### config.mk
export PLATFORM = asap7
export DESIGN_NAME = seq_multiplier
export DESIGN_NICKNAME = d
export VERILOG_FILES = /design/src/rtl/seq_multiplier_pkg.sv /design/src/rtl/seq_multiplier_sign_cond.sv /design/src/rtl/seq_multiplier.sv
export SDC_FILE = /design/constraint.sdc
export NUM_CORES = 1
export LEC_CHECK = 0
export BUFFER_PORTS_ARGS = -buffer_cell BUFx2_ASAP7_75t_R
export CORE_MARGIN = 2
export CORE_UTILIZATION = 31
export CORNER = BC
export CTS_CLUSTER_SIZE = 28
export DETAILED_ROUTE_END_ITERATION = 7
export GPL_TIMING_DRIVEN = 0
export PLACE_DENSITY = 0.52
export SETUP_SLACK_MARGIN = 2.0
export SYNTH_ARGS = -nofsm -noshare
export SYNTH_HDL_FRONTEND = slang
export SYNTH_SLANG_ARGS = --single-unit
### constraint.sdc
# times in ps, capacitances in fF
create_clock -name clk -period 1270 [get_ports clk]
set_input_delay 190.5 -clock clk [delete_from_list [all_inputs] [get_ports clk]]
set_output_delay 190.5 -clock clk [all_outputs]
set_load 1 [all_outputs]
### src/rtl/seq_multiplier_pkg.sv
// Shared ALU definitions: FSM state encoding and default operand width,
// used by the sequential multiplier and the divider.
package seq_multiplier_pkg;

    localparam int DEFAULT_WIDTH = 64;

    typedef logic [1:0] alu_state_t;

    localparam alu_state_t ST_IDLE = 2'd0;
    localparam alu_state_t ST_RUN  = 2'd1;
    localparam alu_state_t ST_DONE = 2'd2;

endpackage

### src/rtl/seq_multiplier_sign_cond.sv
// Sign conditioning: passes the value through, or returns its two's-complement
// negation when neg_i is set. Used both for |x| on the way in and for the final sign.
module sign_cond #(
    parameter int W = 64
) (
    input  logic [W-1:0] val_i,
    input  logic         neg_i,
    output logic [W-1:0] val_o
);

    assign val_o = neg_i ? (~val_i + W'(1)) : val_i;

endmodule

### src/rtl/seq_multiplier.sv
// Radix-2 shift-add sequential multiplier, signed or unsigned, producing the
// full 2*WIDTH product after WIDTH iterations on magnitudes.
module seq_multiplier
    import seq_multiplier_pkg::*;
#(
    parameter int WIDTH = DEFAULT_WIDTH
) (
    input  logic             clk,
    input  logic             rst,
    input  logic             start,
    input  logic             is_signed,
    input  logic [WIDTH-1:0] a,
    input  logic [WIDTH-1:0] b,
    output logic             busy,
    output logic             done,
    output logic [WIDTH-1:0] prod_hi,
    output logic [WIDTH-1:0] prod_lo
);

    localparam int CW = $clog2(WIDTH + 1);

    alu_state_t         state_q, state_d;
    logic [CW-1:0]      cnt_q, cnt_d;
    logic [WIDTH-1:0]   acc_q, acc_d;
    logic [WIDTH-1:0]   mpl_q, mpl_d;
    logic [WIDTH-1:0]   mcand_q, mcand_d;
    logic               sign_q, sign_d;
    logic [2*WIDTH-1:0] prod_q, prod_d;

    logic [WIDTH-1:0]   a_mag, b_mag;
    logic [WIDTH:0]     sum;
    logic [2*WIDTH-1:0] prod_signed;

    // Most-negative operands negate to themselves, which is the correct unsigned magnitude.
    sign_cond #(.W(WIDTH)) u_sign_a (
        .val_i (a),
        .neg_i (is_signed & a[WIDTH-1]),
        .val_o (a_mag)
    );

    sign_cond #(.W(WIDTH)) u_sign_b (
        .val_i (b),
        .neg_i (is_signed & b[WIDTH-1]),
        .val_o (b_mag)
    );

    sign_cond #(.W(2*WIDTH)) u_sign_p (
        .val_i ({acc_q, mpl_q}),
        .neg_i (sign_q),
        .val_o (prod_signed)
    );

    assign sum = {1'b0, acc_q} + (mpl_q[0] ? {1'b0, mcand_q} : {(WIDTH+1){1'b0}});

    always_comb begin
        state_d = state_q;
        cnt_d   = cnt_q;
        acc_d   = acc_q;
        mpl_d   = mpl_q;
        mcand_d = mcand_q;
        sign_d  = sign_q;
        prod_d  = prod_q;
        case (state_q)
            ST_IDLE: begin
                if (start) begin
                    state_d = ST_RUN;
                    cnt_d   = CW'(WIDTH);
                    acc_d   = '0;
                    mcand_d = a_mag;
                    mpl_d   = b_mag;
                    sign_d  = is_signed & (a[WIDTH-1] ^ b[WIDTH-1]);
                end
            end
            ST_RUN: begin
                if (cnt_q == '0) begin
                    state_d = ST_DONE;
                    prod_d  = prod_signed;
                end else begin
                    // Multiplier bits shift out the bottom while product bits shift in from the top.
                    acc_d = sum[WIDTH:1];
                    mpl_d = {sum[0], mpl_q[WIDTH-1:1]};
                    cnt_d = cnt_q - CW'(1);
                end
            end
            ST_DONE: state_d = ST_IDLE;
            default: state_d = ST_IDLE;
        endcase
    end

    always_ff @(posedge clk) begin
        if (rst) begin
            state_q <= ST_IDLE;
            cnt_q   <= '0;
            acc_q   <= '0;
            mpl_q   <= '0;
            mcand_q <= '0;
            sign_q  <= 1'b0;
            prod_q  <= '0;
        end else begin
            state_q <= state_d;
            cnt_q   <= cnt_d;
            acc_q   <= acc_d;
            mpl_q   <= mpl_d;
            mcand_q <= mcand_d;
            sign_q  <= sign_d;
            prod_q  <= prod_d;
        end
    end

    assign busy    = (state_q == ST_RUN) || (state_q == ST_DONE);
    assign done    = (state_q == ST_DONE);
    assign prod_hi = prod_q[2*WIDTH-1:WIDTH];
    assign prod_lo = prod_q[WIDTH-1:0];

endmodule
## Yosys cells after proc, flatten, opt, wreduce, memory -nomap -nowiden

Cells that the tools add are included.

- Input port bits: 132
- Flip-flop bits (word level): 330
- Word-level logic and storage cells: 48
- Output and inout bits: 130

- Bitwise logic cells: 7
- Reductions and logical operators: 8
- Equal/unequal tests: 5
- Multiplexer cells: 16
- $add $sub $neg: 5

Operators by type and width:

| kind | count |
|---|---|
| $mux W64 | 7 |
| $pmux W64 S2 | 2 |
| $add A128 B1 Y128 const B | 1 |
| $add A64 B1 Y64 const B | 2 |
| $mux W128 | 1 |
| $not A128 Y128 | 1 |
| $not A64 Y64 | 2 |
| $add A64 B64 Y65 | 1 |
| $mux W7 | 2 |
| $pmux W7 S2 | 1 |
| $logic_not A7 Y1 | 1 |
| $sub A7 B1 Y7 const B | 1 |
| $ne A2 B2 Y1 const B | 3 |
| $reduce_and A2 Y1 | 3 |
| $mux W2 | 2 |
| $pmux W2 S2 | 1 |
| $and A1 B1 Y1 | 3 |
| $reduce_and A3 Y1 | 1 |
| $eq A2 B1 Y1 const B | 1 |
| $eq A2 B2 Y1 const B | 1 |
| $logic_not A2 Y1 | 1 |
| $reduce_bool A2 Y1 | 1 |
| $logic_or A1 B1 Y1 | 1 |
| $xor A1 B1 Y1 | 1 |

## Depth between registers and ports, before layout

- Depth in word-level cells: 5
- Mapped depth: 19

## By module

A second synthesis with hierarchy kept.

- Cell total of the unflattened synthesis: 3702
- Area, all modules: 444.734 sq um

By module, submodules not included:

| module | cells an instance | area each (sq um) | seq. area each (sq um) | instances |
|---|---|---|---|---|
| seq_multiplier | 2664 | 326.082 | 96.228 | 1 |
| sign_cond at u_sign_p | 554 | 62.315 | 0.000 | 1 |
| sign_cond at u_sign_a ... | 242 | 28.169 | 0.000 | 2 |

## Worst setup path after synthesis

Ideal clock, no wire load.

- Path kind: input to register
- Start: input a[3]
- End: register mcand_q[47]
- Path buffers: 1
- Arrival: 453.5 ps
- Library setup time: 15.2 ps
- Path slack: 801.3 ps
- Stages on the path: 10
- Required time: 1254.8 ps
- Cell sequence: OR5x1 > OR5x1 > BUFx3 > OR4x2 > OR4x1 > OR3x2 > OR4x2 > NAND2x1 > XNOR2x1 > OA211x2

- Cells in the longest elaborated chain, start to end: 3

RTL lines:

| element | RTL line | source |
|---|---|---|
| start: declaration | seq_multiplier.sv:12 | `input logic [WIDTH-1:0] a,` |
| $not A64 Y64 | seq_multiplier_sign_cond.sv:11 | `assign val_o = neg_i ? (~val_i + W'(1)) : val_i;` |
| $add A64 B1 Y64 | seq_multiplier_sign_cond.sv:11 |  |
| $mux W64 | seq_multiplier_sign_cond.sv:11 |  |
| end signal: assignment | seq_multiplier.sv:104 | `mcand_q <= mcand_d;` |
| end: declaration | seq_multiplier.sv:26 | `logic [WIDTH-1:0] mcand_q, mcand_d;` |

No other way between the ends.
A chain may end at the register's enable or synchronous reset.

## Worst setup path after layout

- Start: register mpl_q[0]
- End: register acc_q[35]

- Cells in the longest elaborated chain, start to end: 4

RTL lines:

| element | RTL line | source |
|---|---|---|
| start: declaration | seq_multiplier.sv:25 | `logic [WIDTH-1:0] mpl_q, mpl_d;` |
| start signal: assignment | seq_multiplier.sv:103 | `mpl_q <= mpl_d;` |
| $mux W64 | seq_multiplier.sv:53 | `assign sum = {1'b0, acc_q} + (mpl_q[0] ? {1'b0, mcand_q} : {(WIDTH+1){1'b0}});` |
| $add A64 B64 Y65 | seq_multiplier.sv:53 |  |
| $mux W64 | seq_multiplier.sv:75 | `if (cnt_q == '0) begin` |
| $pmux W64 S2 | seq_multiplier.sv:63 | `case (state_q)` |
| end signal: assignment | seq_multiplier.sv:94 | `acc_q <= '0;` |
| end signal: assignment | seq_multiplier.sv:102 | `acc_q <= acc_d;` |
| end: declaration | seq_multiplier.sv:24 | `logic [WIDTH-1:0] acc_q, acc_d;` |

No other way between the ends. The select of a mux whose other input is x is not followed.

==> reports/metrics.yaml <==
sta:
  period_share_pct: 45.0
  min_period_ps: 571
  clock.fmax_mhz: 1750
  fin_skew_ps: 9.30
  slew_violations: 0
  fin_setup_tns_ps: 0
  hold_viol: 0
  rsz0062_at_grt: "false"
  setup_viol: 0
  slew_headroom_pct: 69.9
  worstMarginPinSlew_ps: 96.3
die:
  die_w_um: 41.2
  rows: 137
  initial_core_util_pct: 31.3
  core_area_um2: 1370
  die_area_um2: 1700
  die_h_um: 41.2
  top_level_ports: 262
critical_path:
  required_ps: 1333
  critPathMaxFanout: 10
  worstSetupPathType: "reg -> reg"
  critPathLaunchType: "register"
  cp-end-kind: "register"
  cp.arrival_ps: 634
hold_path:
  min_path_type: "reg -> reg"
synthesis:
  syn_area_um2: 429
  synth.avg_cell_area_um2: 0.120
  ys_ff_latch: 330
  synthCells: 3584
  synth_top_flop_cell: "DFFHQNx1"
  synth_nets: 3717
  synth_cell_types: 51
  ys_warn_count: 1
  async_flop_share_pct: 0
  yosysSeqAreaShare_pct: 22.4
clock_tree:
  root_buffer: "BUFx8"
  cts_made_buffers: 21
  cts_tree: "done"
  cts.clk_slew.worst_paths_ps: 14
  cts_setup_buffers: 0
  cts-htree-levels: 1
  clock_path_buffers: 3
  postCtsHoldBufs: 0
  clk_latency_ps: 75
  cts_resized: 0
  cts.sinks: 330
global_route:
  grt_max_degree: 24
  grtUsageTotal_pct: 11.3
  first_global_vias: 31350
  grt-ovfl-total: 0
  grt_pass1_wl_um: 22800
layout:
  instances_no_fill: 4223
  antennaDiodeCount: 0
  area_growth_pct: 9.04
  postLayoutCoreUtil_pct: 34.1
  drive_gt1_share_pct: 46.8
  final_area_um2: 468
  finalNetCount: 3999
placement:
  place_congestion: 0.639
  placed_area_um2: 458
  portBuffers: 259
  placedCellCount: 4186
  hpwl_um: 13500
drt:
  first_pass_iters: 6
  viasPerCell: 9.10
  drtIter0Drc: 964
  drc: 0
  dr_total_vias: 38418
  antenna_left: 0
  routed_wl_um: 17000
  post_drt_wl_per_cell_um: 4.04
power:
  powerDensity_nw_per_um2: 4180
  power.total_w: 0.00196
  vdd_drop_max_uv: 1830
  p_leak_nw: 336
job:
  cap_violations: 0
run_status:
  outcome: "completed"
## power breakdown
part / internal [W] / switching, W
clock network: 0.000210 / 0.000163
logic: 0.000449 / 0.000537
registers: 0.000534 / 0.0000633
## critical path, cell delays in order, from the launching register on
cell	delay [ps]
DFFHQNx1	36
BUFx3	19
BUFx6f	18
BUFx4f	24
BUFx3	28
BUFx2	36
BUFx2	38
BUFx2	43
BUFx2	40
NOR2x1	17
FAx1	34
NOR2x1	15
MAJx2	21
AO21x1	26
AOI21x1	16
OA222x2	36
OA211x2	32
OA211x2	28
XNOR2x1	17
AO32x1	19
## per-stage QoR
step                setup WS (ps)  hold WS, ps
finish                        699         39.1
global route                  696         40.1
CTS                           714         39.2
detailed placement            706         38.5
global placement              710         38.3
floorplan                     801         37.0
## sequential cells by signal, summed over array words and instances (netlist names)
signal	cells
acc_q	64
cnt_q	7
mcand_q	64
mpl_q	64
prod_q	128
sign_q	1
state_q	2
## worst paths after layout
path / startpoint / to / slack [ps] / cells past startpoint
min reg2reg: cnt_q[1]$_SDFFE_PP0P_ / cnt_q[1]$_SDFFE_PP0P_ / 39 / 1
min: cnt_q[1]$_SDFFE_PP0P_ / cnt_q[1]$_SDFFE_PP0P_ / 39 / 1
max reg2reg: mpl_q[0]$_SDFFE_PP0P_ / acc_q[35]$_SDFFE_PP0P_ / 699 / 19
max: mpl_q[0]$_SDFFE_PP0P_ / acc_q[35]$_SDFFE_PP0P_ / 699 / 19
## cell families after synthesis
logic type | after synthesis | synth area share, %
xor+xnor | 393 | 14.7
buf+inv | 603 | 8.39
simple gates | 1212 | 26.3
flops | 330 | 22.4
compound gates | 1000 | 26.8
fa+ha+maj | 46 | 1.42
## layout by cell type, fill, tap and decap left out, types with 18 or more instances in the layout
cell type,n
AO21x1,242
OR2x2,152
XOR2x2,91
NOR2x1,138
AND2x2,114
NAND2x1,186
OA21x2,214
AND3x1,135
INVx1,281
AND4x1,91
AOI21x1,68
OR5x1,54
MAJx2,45
OAI21x1,54
OAI22x1,35
AO33x2,23
XNOR2x2,293
OR4x1,99
AND5x1,31
OA211x2,201
BUFx16f,18
AO32x1,63
BUFx2,570
OR3x1,186
DFFHQNx1,330
## area by class of cell
cell class                      instances  area, µm²
Sequential cell                       330       96.2
Fill cell                            6864        906
Inverter                              282       12.3
Clock inverter                          6      0.744
Buffer                                321       23.7
Multi-Input combinational cell       2651        297
Clock buffer                           31       9.21
Tap cell                              343       10.0
Timing Repair Buffer                  259       18.9
## per-layer routing
metal / track usage [%] / routed length, µm / vias to the layer above
M1: - / - / 13310
M2: 26.5 / 6530 / 21773
M3: 22.3 / 7920 / 2948
M4: 3.99 / 2020 / 381
M5: 2.22 / 561 / 6
M6: 0 / 1 / 0
M7: 0 / 0 / -
## synthesized netlist by cell type (63+ instances only)
cell | instances | area (µm²)
DFFHQNx1 | 330 | 96.2
BUFx2 | 309 | 22.5
XNOR2x2 | 293 | 47.0
INVx1 | 281 | 12.3
AO21x1 | 242 | 21.2
OA21x2 | 214 | 21.8
OA211x2 | 201 | 23.4
NAND2x1 | 186 | 16.3
OR3x1 | 186 | 16.3
OR2x2 | 152 | 13.3
NOR2x1 | 138 | 12.1
AND3x1 | 135 | 11.8
AND2x2 | 114 | 9.97
OR4x1 | 99 | 10.1
AND4x1 | 91 | 9.29
XOR2x2 | 91 | 14.6
AOI21x1 | 68 | 7.93
AO32x1 | 63 | 7.35
Note: power is estimated with default switching activity, not from simulation.
